--- src/rtl/sgd_predict.sv ---
// -----------------------------------------------------------------------------
// sgd_predict
//
// Inference stage that sits after the SGD trainer. It captures the trained
// weight vector on the rising edge of the trainer's done level. It then
// evaluates y_hat = w0 + sum(wk * xk) over streamed data points. The data
// points use the same packed layout the trainer reads. Each prediction is
// returned with its residual (y - y_hat) over a valid/ready handshake.
//
// Packed vector layout (w_in and x_in): field k sits in
// [(DATA_WIDTH-1) - LENGTH*k -: LENGTH]. Field 0 is the bias w0 in w_in and
// the target y in x_in. Fields 1..MAX_FEATURES are the weights and features.
//
// Ports
//   CLK       in   clock, all logic on the rising edge
//   RST       in   synchronous active-high reset
//   w_in      in   packed weight vector
//   w_load    in   trainer done level; its rising edge captures w_in
//   x_in      in   packed data point (y in field 0)
//   x_valid   in   x_in valid
//   x_ready   out  block accepts x_in this cycle
//   feat      in   active feature count, sampled when x is accepted
//   y_out     out  saturated prediction
//   res_out   out  saturated residual y - y_hat
//   y_valid   out  y_out / res_out valid
//   y_ready   in   consumer accepts the result
//   w_loaded  out  a weight vector has been captured since reset
// -----------------------------------------------------------------------------
module sgd_predict #(
  parameter int MAX_FEATURES = 15,
  parameter int LENGTH       = 16,
  parameter int DATA_WIDTH   = LENGTH * (MAX_FEATURES + 1),
  parameter int FRAC_BITS    = 8,
  parameter int MAX_MUL      = 3
) (
  input  logic                               CLK,
  input  logic                               RST,
  input  logic [DATA_WIDTH-1:0]              w_in,
  input  logic                               w_load,
  input  logic [DATA_WIDTH-1:0]              x_in,
  input  logic                               x_valid,
  output logic                               x_ready,
  input  logic [$clog2(MAX_FEATURES+1)-1:0]  feat,
  output logic [LENGTH-1:0]                  y_out,
  output logic [LENGTH-1:0]                  res_out,
  output logic                               y_valid,
  input  logic                               y_ready,
  output logic                               w_loaded
);

  localparam int FEAT_W = $clog2(MAX_FEATURES + 1);
  // k runs past MAX_FEATURES by up to MAX_MUL on the last MAC step.
  localparam int K_W    = $clog2(MAX_FEATURES + MAX_MUL + 1);
  // Headroom for MAX_FEATURES+1 terms of LENGTH bits each.
  localparam int ACC_W  = LENGTH + 8;

  localparam logic signed [ACC_W-1:0] ACC_MAX = ACC_W'((2 ** (LENGTH - 1)) - 1);
  localparam logic signed [ACC_W-1:0] ACC_MIN = ACC_W'(-(2 ** (LENGTH - 1)));
  localparam logic [LENGTH-1:0] OUT_MAX = {1'b0, {(LENGTH-1){1'b1}}};
  localparam logic [LENGTH-1:0] OUT_MIN = {1'b1, {(LENGTH-1){1'b0}}};

  typedef enum logic [1:0] {
    S_WAIT_W,
    S_IDLE,
    S_MAC,
    S_OUT
  } state_t;

  // ---------------------------------------------------------------------------
  // Registers
  // ---------------------------------------------------------------------------
  state_t                   r_state;
  logic [DATA_WIDTH-1:0]    r_w;
  logic [DATA_WIDTH-1:0]    r_x;
  logic [FEAT_W-1:0]        r_feat;
  logic signed [ACC_W-1:0]  r_acc;
  logic [K_W-1:0]           r_k;
  logic                     r_pending;
  logic                     r_w_load_q;
  logic                     r_w_loaded;

  // ---------------------------------------------------------------------------
  // Control wires from the next-state process
  // ---------------------------------------------------------------------------
  state_t  w_state_next;
  logic    w_rise;
  logic    w_capture;   // copy w_in into the weight register
  logic    w_pend_set;  // a reload arrived while an evaluation is in flight
  logic    w_pend_clr;
  logic    w_accept;    // x_in is taken this cycle
  logic    w_mac;       // one MAC step this cycle

  assign w_rise   = w_load & ~r_w_load_q;
  assign w_loaded = r_w_loaded;

  // ---------------------------------------------------------------------------
  // Field unpacking: index 0 is bias / target, 1..MAX_FEATURES are features
  // ---------------------------------------------------------------------------
  logic signed [LENGTH-1:0] w_wf [MAX_FEATURES+1];
  logic signed [LENGTH-1:0] w_xf [MAX_FEATURES+1];

  for (genvar gi = 0; gi <= MAX_FEATURES; gi++) begin : g_fields
    assign w_wf[gi] = r_w[(DATA_WIDTH-1) - LENGTH*gi -: LENGTH];
    assign w_xf[gi] = r_x[(DATA_WIDTH-1) - LENGTH*gi -: LENGTH];
  end

  // ---------------------------------------------------------------------------
  // Multiplier lanes. Lane gi handles feature k+1+gi. A lane whose feature
  // index lies beyond the latched count contributes zero. This covers the
  // final partial step and also keeps the stale upper fields of x_in out of
  // the sum.
  // ---------------------------------------------------------------------------
  logic signed [ACC_W-1:0] w_prod_ext [MAX_MUL];

  for (genvar gi = 0; gi < MAX_MUL; gi++) begin : g_mul
    logic [K_W-1:0]            w_idx;
    logic                      w_active;
    logic [FEAT_W-1:0]         w_sel;
    logic signed [2*LENGTH-1:0] w_full;
    logic signed [LENGTH-1:0]  w_p16;

    assign w_idx    = r_k + K_W'(gi + 1);
    assign w_active = (w_idx <= K_W'(r_feat));
    assign w_sel    = w_active ? w_idx[FEAT_W-1:0] : '0;
    assign w_full   = w_wf[w_sel] * w_xf[w_sel];
    // Rescale back to the field format and keep the low LENGTH bits. This
    // wraps for out-of-range products, the same way the trainer does.
    assign w_p16    = LENGTH'(w_full >>> FRAC_BITS);
    assign w_prod_ext[gi] = w_active ? ACC_W'(w_p16) : '0;
  end

  logic signed [ACC_W-1:0] w_mac_sum;
  always_comb begin
    w_mac_sum = r_acc;
    for (int i = 0; i < MAX_MUL; i++) begin
      w_mac_sum = w_mac_sum + w_prod_ext[i];
    end
  end

  logic [K_W-1:0] w_k_plus;
  assign w_k_plus = r_k + K_W'(MAX_MUL);

  // ---------------------------------------------------------------------------
  // Output saturation and residual
  // ---------------------------------------------------------------------------
  logic signed [LENGTH-1:0] w_y_hat;
  logic signed [LENGTH:0]   w_res_wide;
  logic signed [LENGTH-1:0] w_res_sat;

  always_comb begin
    if (r_acc > ACC_MAX) begin
      w_y_hat = OUT_MAX;
    end else if (r_acc < ACC_MIN) begin
      w_y_hat = OUT_MIN;
    end else begin
      w_y_hat = r_acc[LENGTH-1:0];
    end
  end

  // Both operands are in range, so one extra bit holds the exact difference.
  assign w_res_wide = {w_xf[0][LENGTH-1], w_xf[0]} - {w_y_hat[LENGTH-1], w_y_hat};

  always_comb begin
    if (w_res_wide[LENGTH] != w_res_wide[LENGTH-1]) begin
      w_res_sat = w_res_wide[LENGTH] ? OUT_MIN : OUT_MAX;
    end else begin
      w_res_sat = w_res_wide[LENGTH-1:0];
    end
  end

  assign y_out   = y_valid ? w_y_hat   : '0;
  assign res_out = y_valid ? w_res_sat : '0;

  // ---------------------------------------------------------------------------
  // FSM: next state and outputs
  // ---------------------------------------------------------------------------
  always_comb begin
    w_state_next = r_state;
    x_ready      = 1'b0;
    y_valid      = 1'b0;
    w_capture    = 1'b0;
    w_pend_set   = 1'b0;
    w_pend_clr   = 1'b0;
    w_accept     = 1'b0;
    w_mac        = 1'b0;

    case (r_state)
      S_WAIT_W: begin
        if (w_rise) begin
          w_capture    = 1'b1;
          w_state_next = S_IDLE;
        end
      end

      S_IDLE: begin
        // A weight reload takes priority over a waiting data point. This
        // way the new point never sees a half-updated weight register.
        if (w_rise || r_pending) begin
          w_capture  = 1'b1;
          w_pend_clr = 1'b1;
        end else begin
          x_ready = 1'b1;
          if (x_valid) begin
            w_accept     = 1'b1;
            w_state_next = (feat == '0) ? S_OUT : S_MAC;
          end
        end
      end

      S_MAC: begin
        w_mac      = 1'b1;
        w_pend_set = w_rise;
        if (w_k_plus >= K_W'(r_feat)) begin
          w_state_next = S_OUT;
        end
      end

      S_OUT: begin
        y_valid    = 1'b1;
        w_pend_set = w_rise;
        if (y_ready) begin
          w_state_next = S_IDLE;
        end
      end

      default: begin
        w_state_next = S_WAIT_W;
      end
    endcase
  end

  // ---------------------------------------------------------------------------
  // FSM: state register
  // ---------------------------------------------------------------------------
  always_ff @(posedge CLK) begin
    if (RST) begin
      r_state <= S_WAIT_W;
    end else begin
      r_state <= w_state_next;
    end
  end

  // ---------------------------------------------------------------------------
  // Datapath registers
  // ---------------------------------------------------------------------------
  always_ff @(posedge CLK) begin
    if (RST) begin
      r_w        <= '0;
      r_x        <= '0;
      r_feat     <= '0;
      r_acc      <= '0;
      r_k        <= '0;
      r_pending  <= 1'b0;
      r_w_load_q <= 1'b0;
      r_w_loaded <= 1'b0;
    end else begin
      // The history register clears on reset, so a w_load held high through
      // reset shows up as a rise on the first cycle afterwards.
      r_w_load_q <= w_load;

      if (w_capture) begin
        r_w        <= w_in;
        r_w_loaded <= 1'b1;
      end

      if (w_pend_set) begin
        r_pending <= 1'b1;
      end else if (w_pend_clr) begin
        r_pending <= 1'b0;
      end

      if (w_accept) begin
        r_x    <= x_in;
        r_feat <= feat;
        r_acc  <= ACC_W'(w_wf[0]);
        r_k    <= '0;
      end else if (w_mac) begin
        r_acc <= w_mac_sum;
        r_k   <= w_k_plus;
      end
    end
  end

endmodule

--- config.mk ---
export PLATFORM = asap7
export DESIGN_NAME = sgd_predict
export DESIGN_NICKNAME = d
export VERILOG_FILES = /design/src/rtl/sgd_predict.sv
export SDC_FILE = /design/constraint.sdc
export NUM_CORES = 2
export LEC_CHECK = 0
export ABC_AREA = 1
export BUFFER_PORTS_ARGS = -buffer_cell BUFx2_ASAP7_75t_R
export CAP_MARGIN = 10
export CELL_PAD_IN_SITES_DETAIL_PLACEMENT = 1
export CELL_PAD_IN_SITES_GLOBAL_PLACEMENT = 1
export CORE_ASPECT_RATIO = 1.2
export CORE_UTILIZATION = 52
export CORNER = WC
export DETAILED_ROUTE_END_ITERATION = 12
export PLACE_DENSITY = 0.95
export REMOVE_ABC_BUFFERS = 1
export SETUP_SLACK_MARGIN = 20.0
export SLEW_MARGIN = 40
export SYNTH_ARGS = -nofsm -noshare
export SYNTH_HDL_FRONTEND = slang
export SYNTH_SLANG_ARGS = --single-unit
--- constraint.sdc ---
# times in ps, capacitances in fF
create_clock -name CLK -period 4790 [get_ports CLK]
set_input_delay 958 -clock CLK [delete_from_list [all_inputs] [get_ports CLK]]
set_output_delay 958 -clock CLK [all_outputs]
set_load 0.5 [all_outputs]
==> impl_metrics.ini <==
[run_status]
status = complete, no violations

[route]
vias = 87884
routed_via_density = 9.58
ant_nets = 0
wl_um = 40900
drc = 0
wl_m3_um = 19400
wl_m4_um = 7310
m2_length_um = 9570
wl_per_cell_um = 4.45
dr.pass1.iters = 8
drtIter0Drc = 2483

[synthesis]
synth-seq-area-share = 0.166
synth-async-reset-ratio = 0
syn_avg_cell_area_um2 = 0.110
synthDistinctLibCells = 43
ys_warn_count = 1
synth-seq-cells = 550
synthesis.area_um2 = 964
synthFlopType = DFFHQNx1
synth_cells = 8755

[placement]
dp_hpwl_um = 26700
gp_congestion = 0.673
numPortBuffers = 555

[global_routing]
grt_first_pass_wirelength_um = 52200
grt_overflow = 0
grt_max_degree = 101
grtUsageTotal = 0.212
first_global_vias = 80311

[setup_path]
worst_path_largest_cell_delay_ps = 184
crit_start = r_k[0]$_SDFFE_PP0P_
slowest_stage = DFFHQNx3
worst-setup-path-type = flop to flop
cp_num_buf_inv = 17
cp.required_ps = 4884
end_kind = flop
reg2reg_setup_slack_ps = 1189
worstPathArrival_ps = 3694
crit_top_cell = INVx1
r2r_start = r_k[0]$_SDFFE_PP0P_
cp_max_fo = 38
critical_path.top_delay_family = adder cells
start_kind = flop

[cts]
insertion_delay_ps = 130
htreeDepth = 2
cts_tree = built
cts_resized = 0
postCtsHoldBufs = 0
cts_made_buffers = 35
cts_setup_buffers = 0
root_buffer = BUFx16f
clock_sinks = 550
cts.path.max_buffers = 3
clk_pin_slew_ps = 29

[sta]
fmax_mhz = 278
tightest_slew_ps = 236
post-route-period-util = 0.752
hold_violations = 0
setup_viol = 0
slew_viol_final = 0
max-slew-margin-rel = 0.264
rsz0062_at_grt = false
final.setup_skew_ps = 16.0
hold-worst-slack_ps = 95.4
fin_crit_ps = 3601

[cells_and_area]
n_fill_cell = 13112
nNetsFinal = 9795
fin_util = 0.550
synthToLayoutAreaGrowth_pct = 5.18
diodes = 0
drive_gt1_frac = 0.316

[floorplanning]
die_w_um = 41.3
core_area_um2 = 1840
die_height_um = 49.2
die-area_um2 = 2030
row_count = 174
start_util = 0.522
top_level_ports = 556

[hold_path]
hp-start = r_x[176]$_SDFFE_PP0P_
hp-class = flop to flop

[flow_run]
max_cap_viol_count = 0
[placed cells by master, fill, tap and decap left out, drive strengths merged, types with 31 or more instances in the layout]
cell / Yosys / routed
INV: 1184 / 1194
AO21: 946 / 946
BUF: 922 / 890
NAND2: 884 / 884
NOR2: 721 / 721
OA21: 613 / 613
FA: 559 / 559
DFFHQN: 550 / 550
AOI21: 481 / 481
AND2: 435 / 435
OA211: 336 / 336
XOR2: 279 / 279
OAI21: 236 / 236
AND3: 122 / 122
OR3: 114 / 114
AO32: 58 / 58
XNOR2: 52 / 52
NOR3: 48 / 48
NAND3: 39 / 39
AOI211: 34 / 34
OR2: 31 / 31
[cells in the mapped netlist, types with 25 or more instances]
cell type	number	area share
INVx1	1169	0.053
AO21x1	945	0.086
NAND2x1	872	0.079
BUFx2	843	0.064
NOR2x1	707	0.064
OA21x2	613	0.065
FAx1	559	0.12
DFFHQNx1	550	0.17
AOI21x1	481	0.058
AND2x2	434	0.039
OA211x2	336	0.041
XOR2x2	278	0.046
OAI21x1	236	0.029
AND3x1	122	0.011
OR3x1	114	0.010
AO32x1	58	0.0070
BUFx3	52	0.0047
XNOR2x2	52	0.0087
NOR3x1	48	0.0080
NAND3x1	39	0.0065
AOI211x1	34	0.0062
OR2x2	31	0.0028
OA22x2	25	0.0038
[kinds of logic after synthesis]
family / Yosys count / synth area share
and+or+nand+nor: 2401 / 0.226
xor gates and xnor gates: 331 / 0.0551
adders and majority gates: 575 / 0.121
buffers and inverters: 2106 / 0.126
AOI/OAI and AO/OA: 2792 / 0.305
DFF: 550 / 0.166
[routing by layer]
layer	GRT usage	share of wire	vias to the layer above
M4	0.104	0.18	2948
M6	0.00408	0.0056	64
M7	0.00855	0.0080	-
M1	-	-	26745
M3	0.432	0.48	11337
M5	0.117	0.098	180
M2	0.383	0.23	46610
[area by class of cell]
cell class                      instances  area (um^2)  share of cell area
Clock inverter                         17         3.41             0.00337
Multi-Input combinational cell       6099          682               0.673
Timing Repair Buffer                  845         85.2              0.0841
Sequential cell                       550          160               0.158
Clock buffer                           45         17.4              0.0172
Tap cell                              436         12.7              0.0125
Inverter                             1184         52.7              0.0520
[sequential cells by signal, summed over array words and instances (netlist names)]
register	count
r_feat	4
r_w	256
r_w_load_q	1
r_x	256
r_pending	1
r_state	2
r_acc	24
r_k	5
w_loaded	1
[metrics by stage]
stage,TNS (ps),instance area (um^2),instances,worst slack [ps]
2_1_floorplan,-25240,894,7833,-1383
3_3_place_gp,0,960,8953,1576
3_5_place_dp,0,975,9034,1488
4_1_cts,0,996,9096,1367
5_1_grt,0,1010,9176,1207
6_report,0,1010,9176,1189
[final timing paths]
path,cells after the start,endpoint
setup reg to reg,58,r_acc[23]$_SDFFE_PP0P_
hold reg to reg,1,r_x[176]$_SDFFE_PP0P_
setup / recovery,58,r_acc[23]$_SDFFE_PP0P_
hold / removal,1,r_x[176]$_SDFFE_PP0P_
Power is not shown: default switching activity piles up to over one toggle a cycle in this logic, so the estimate is an artifact.
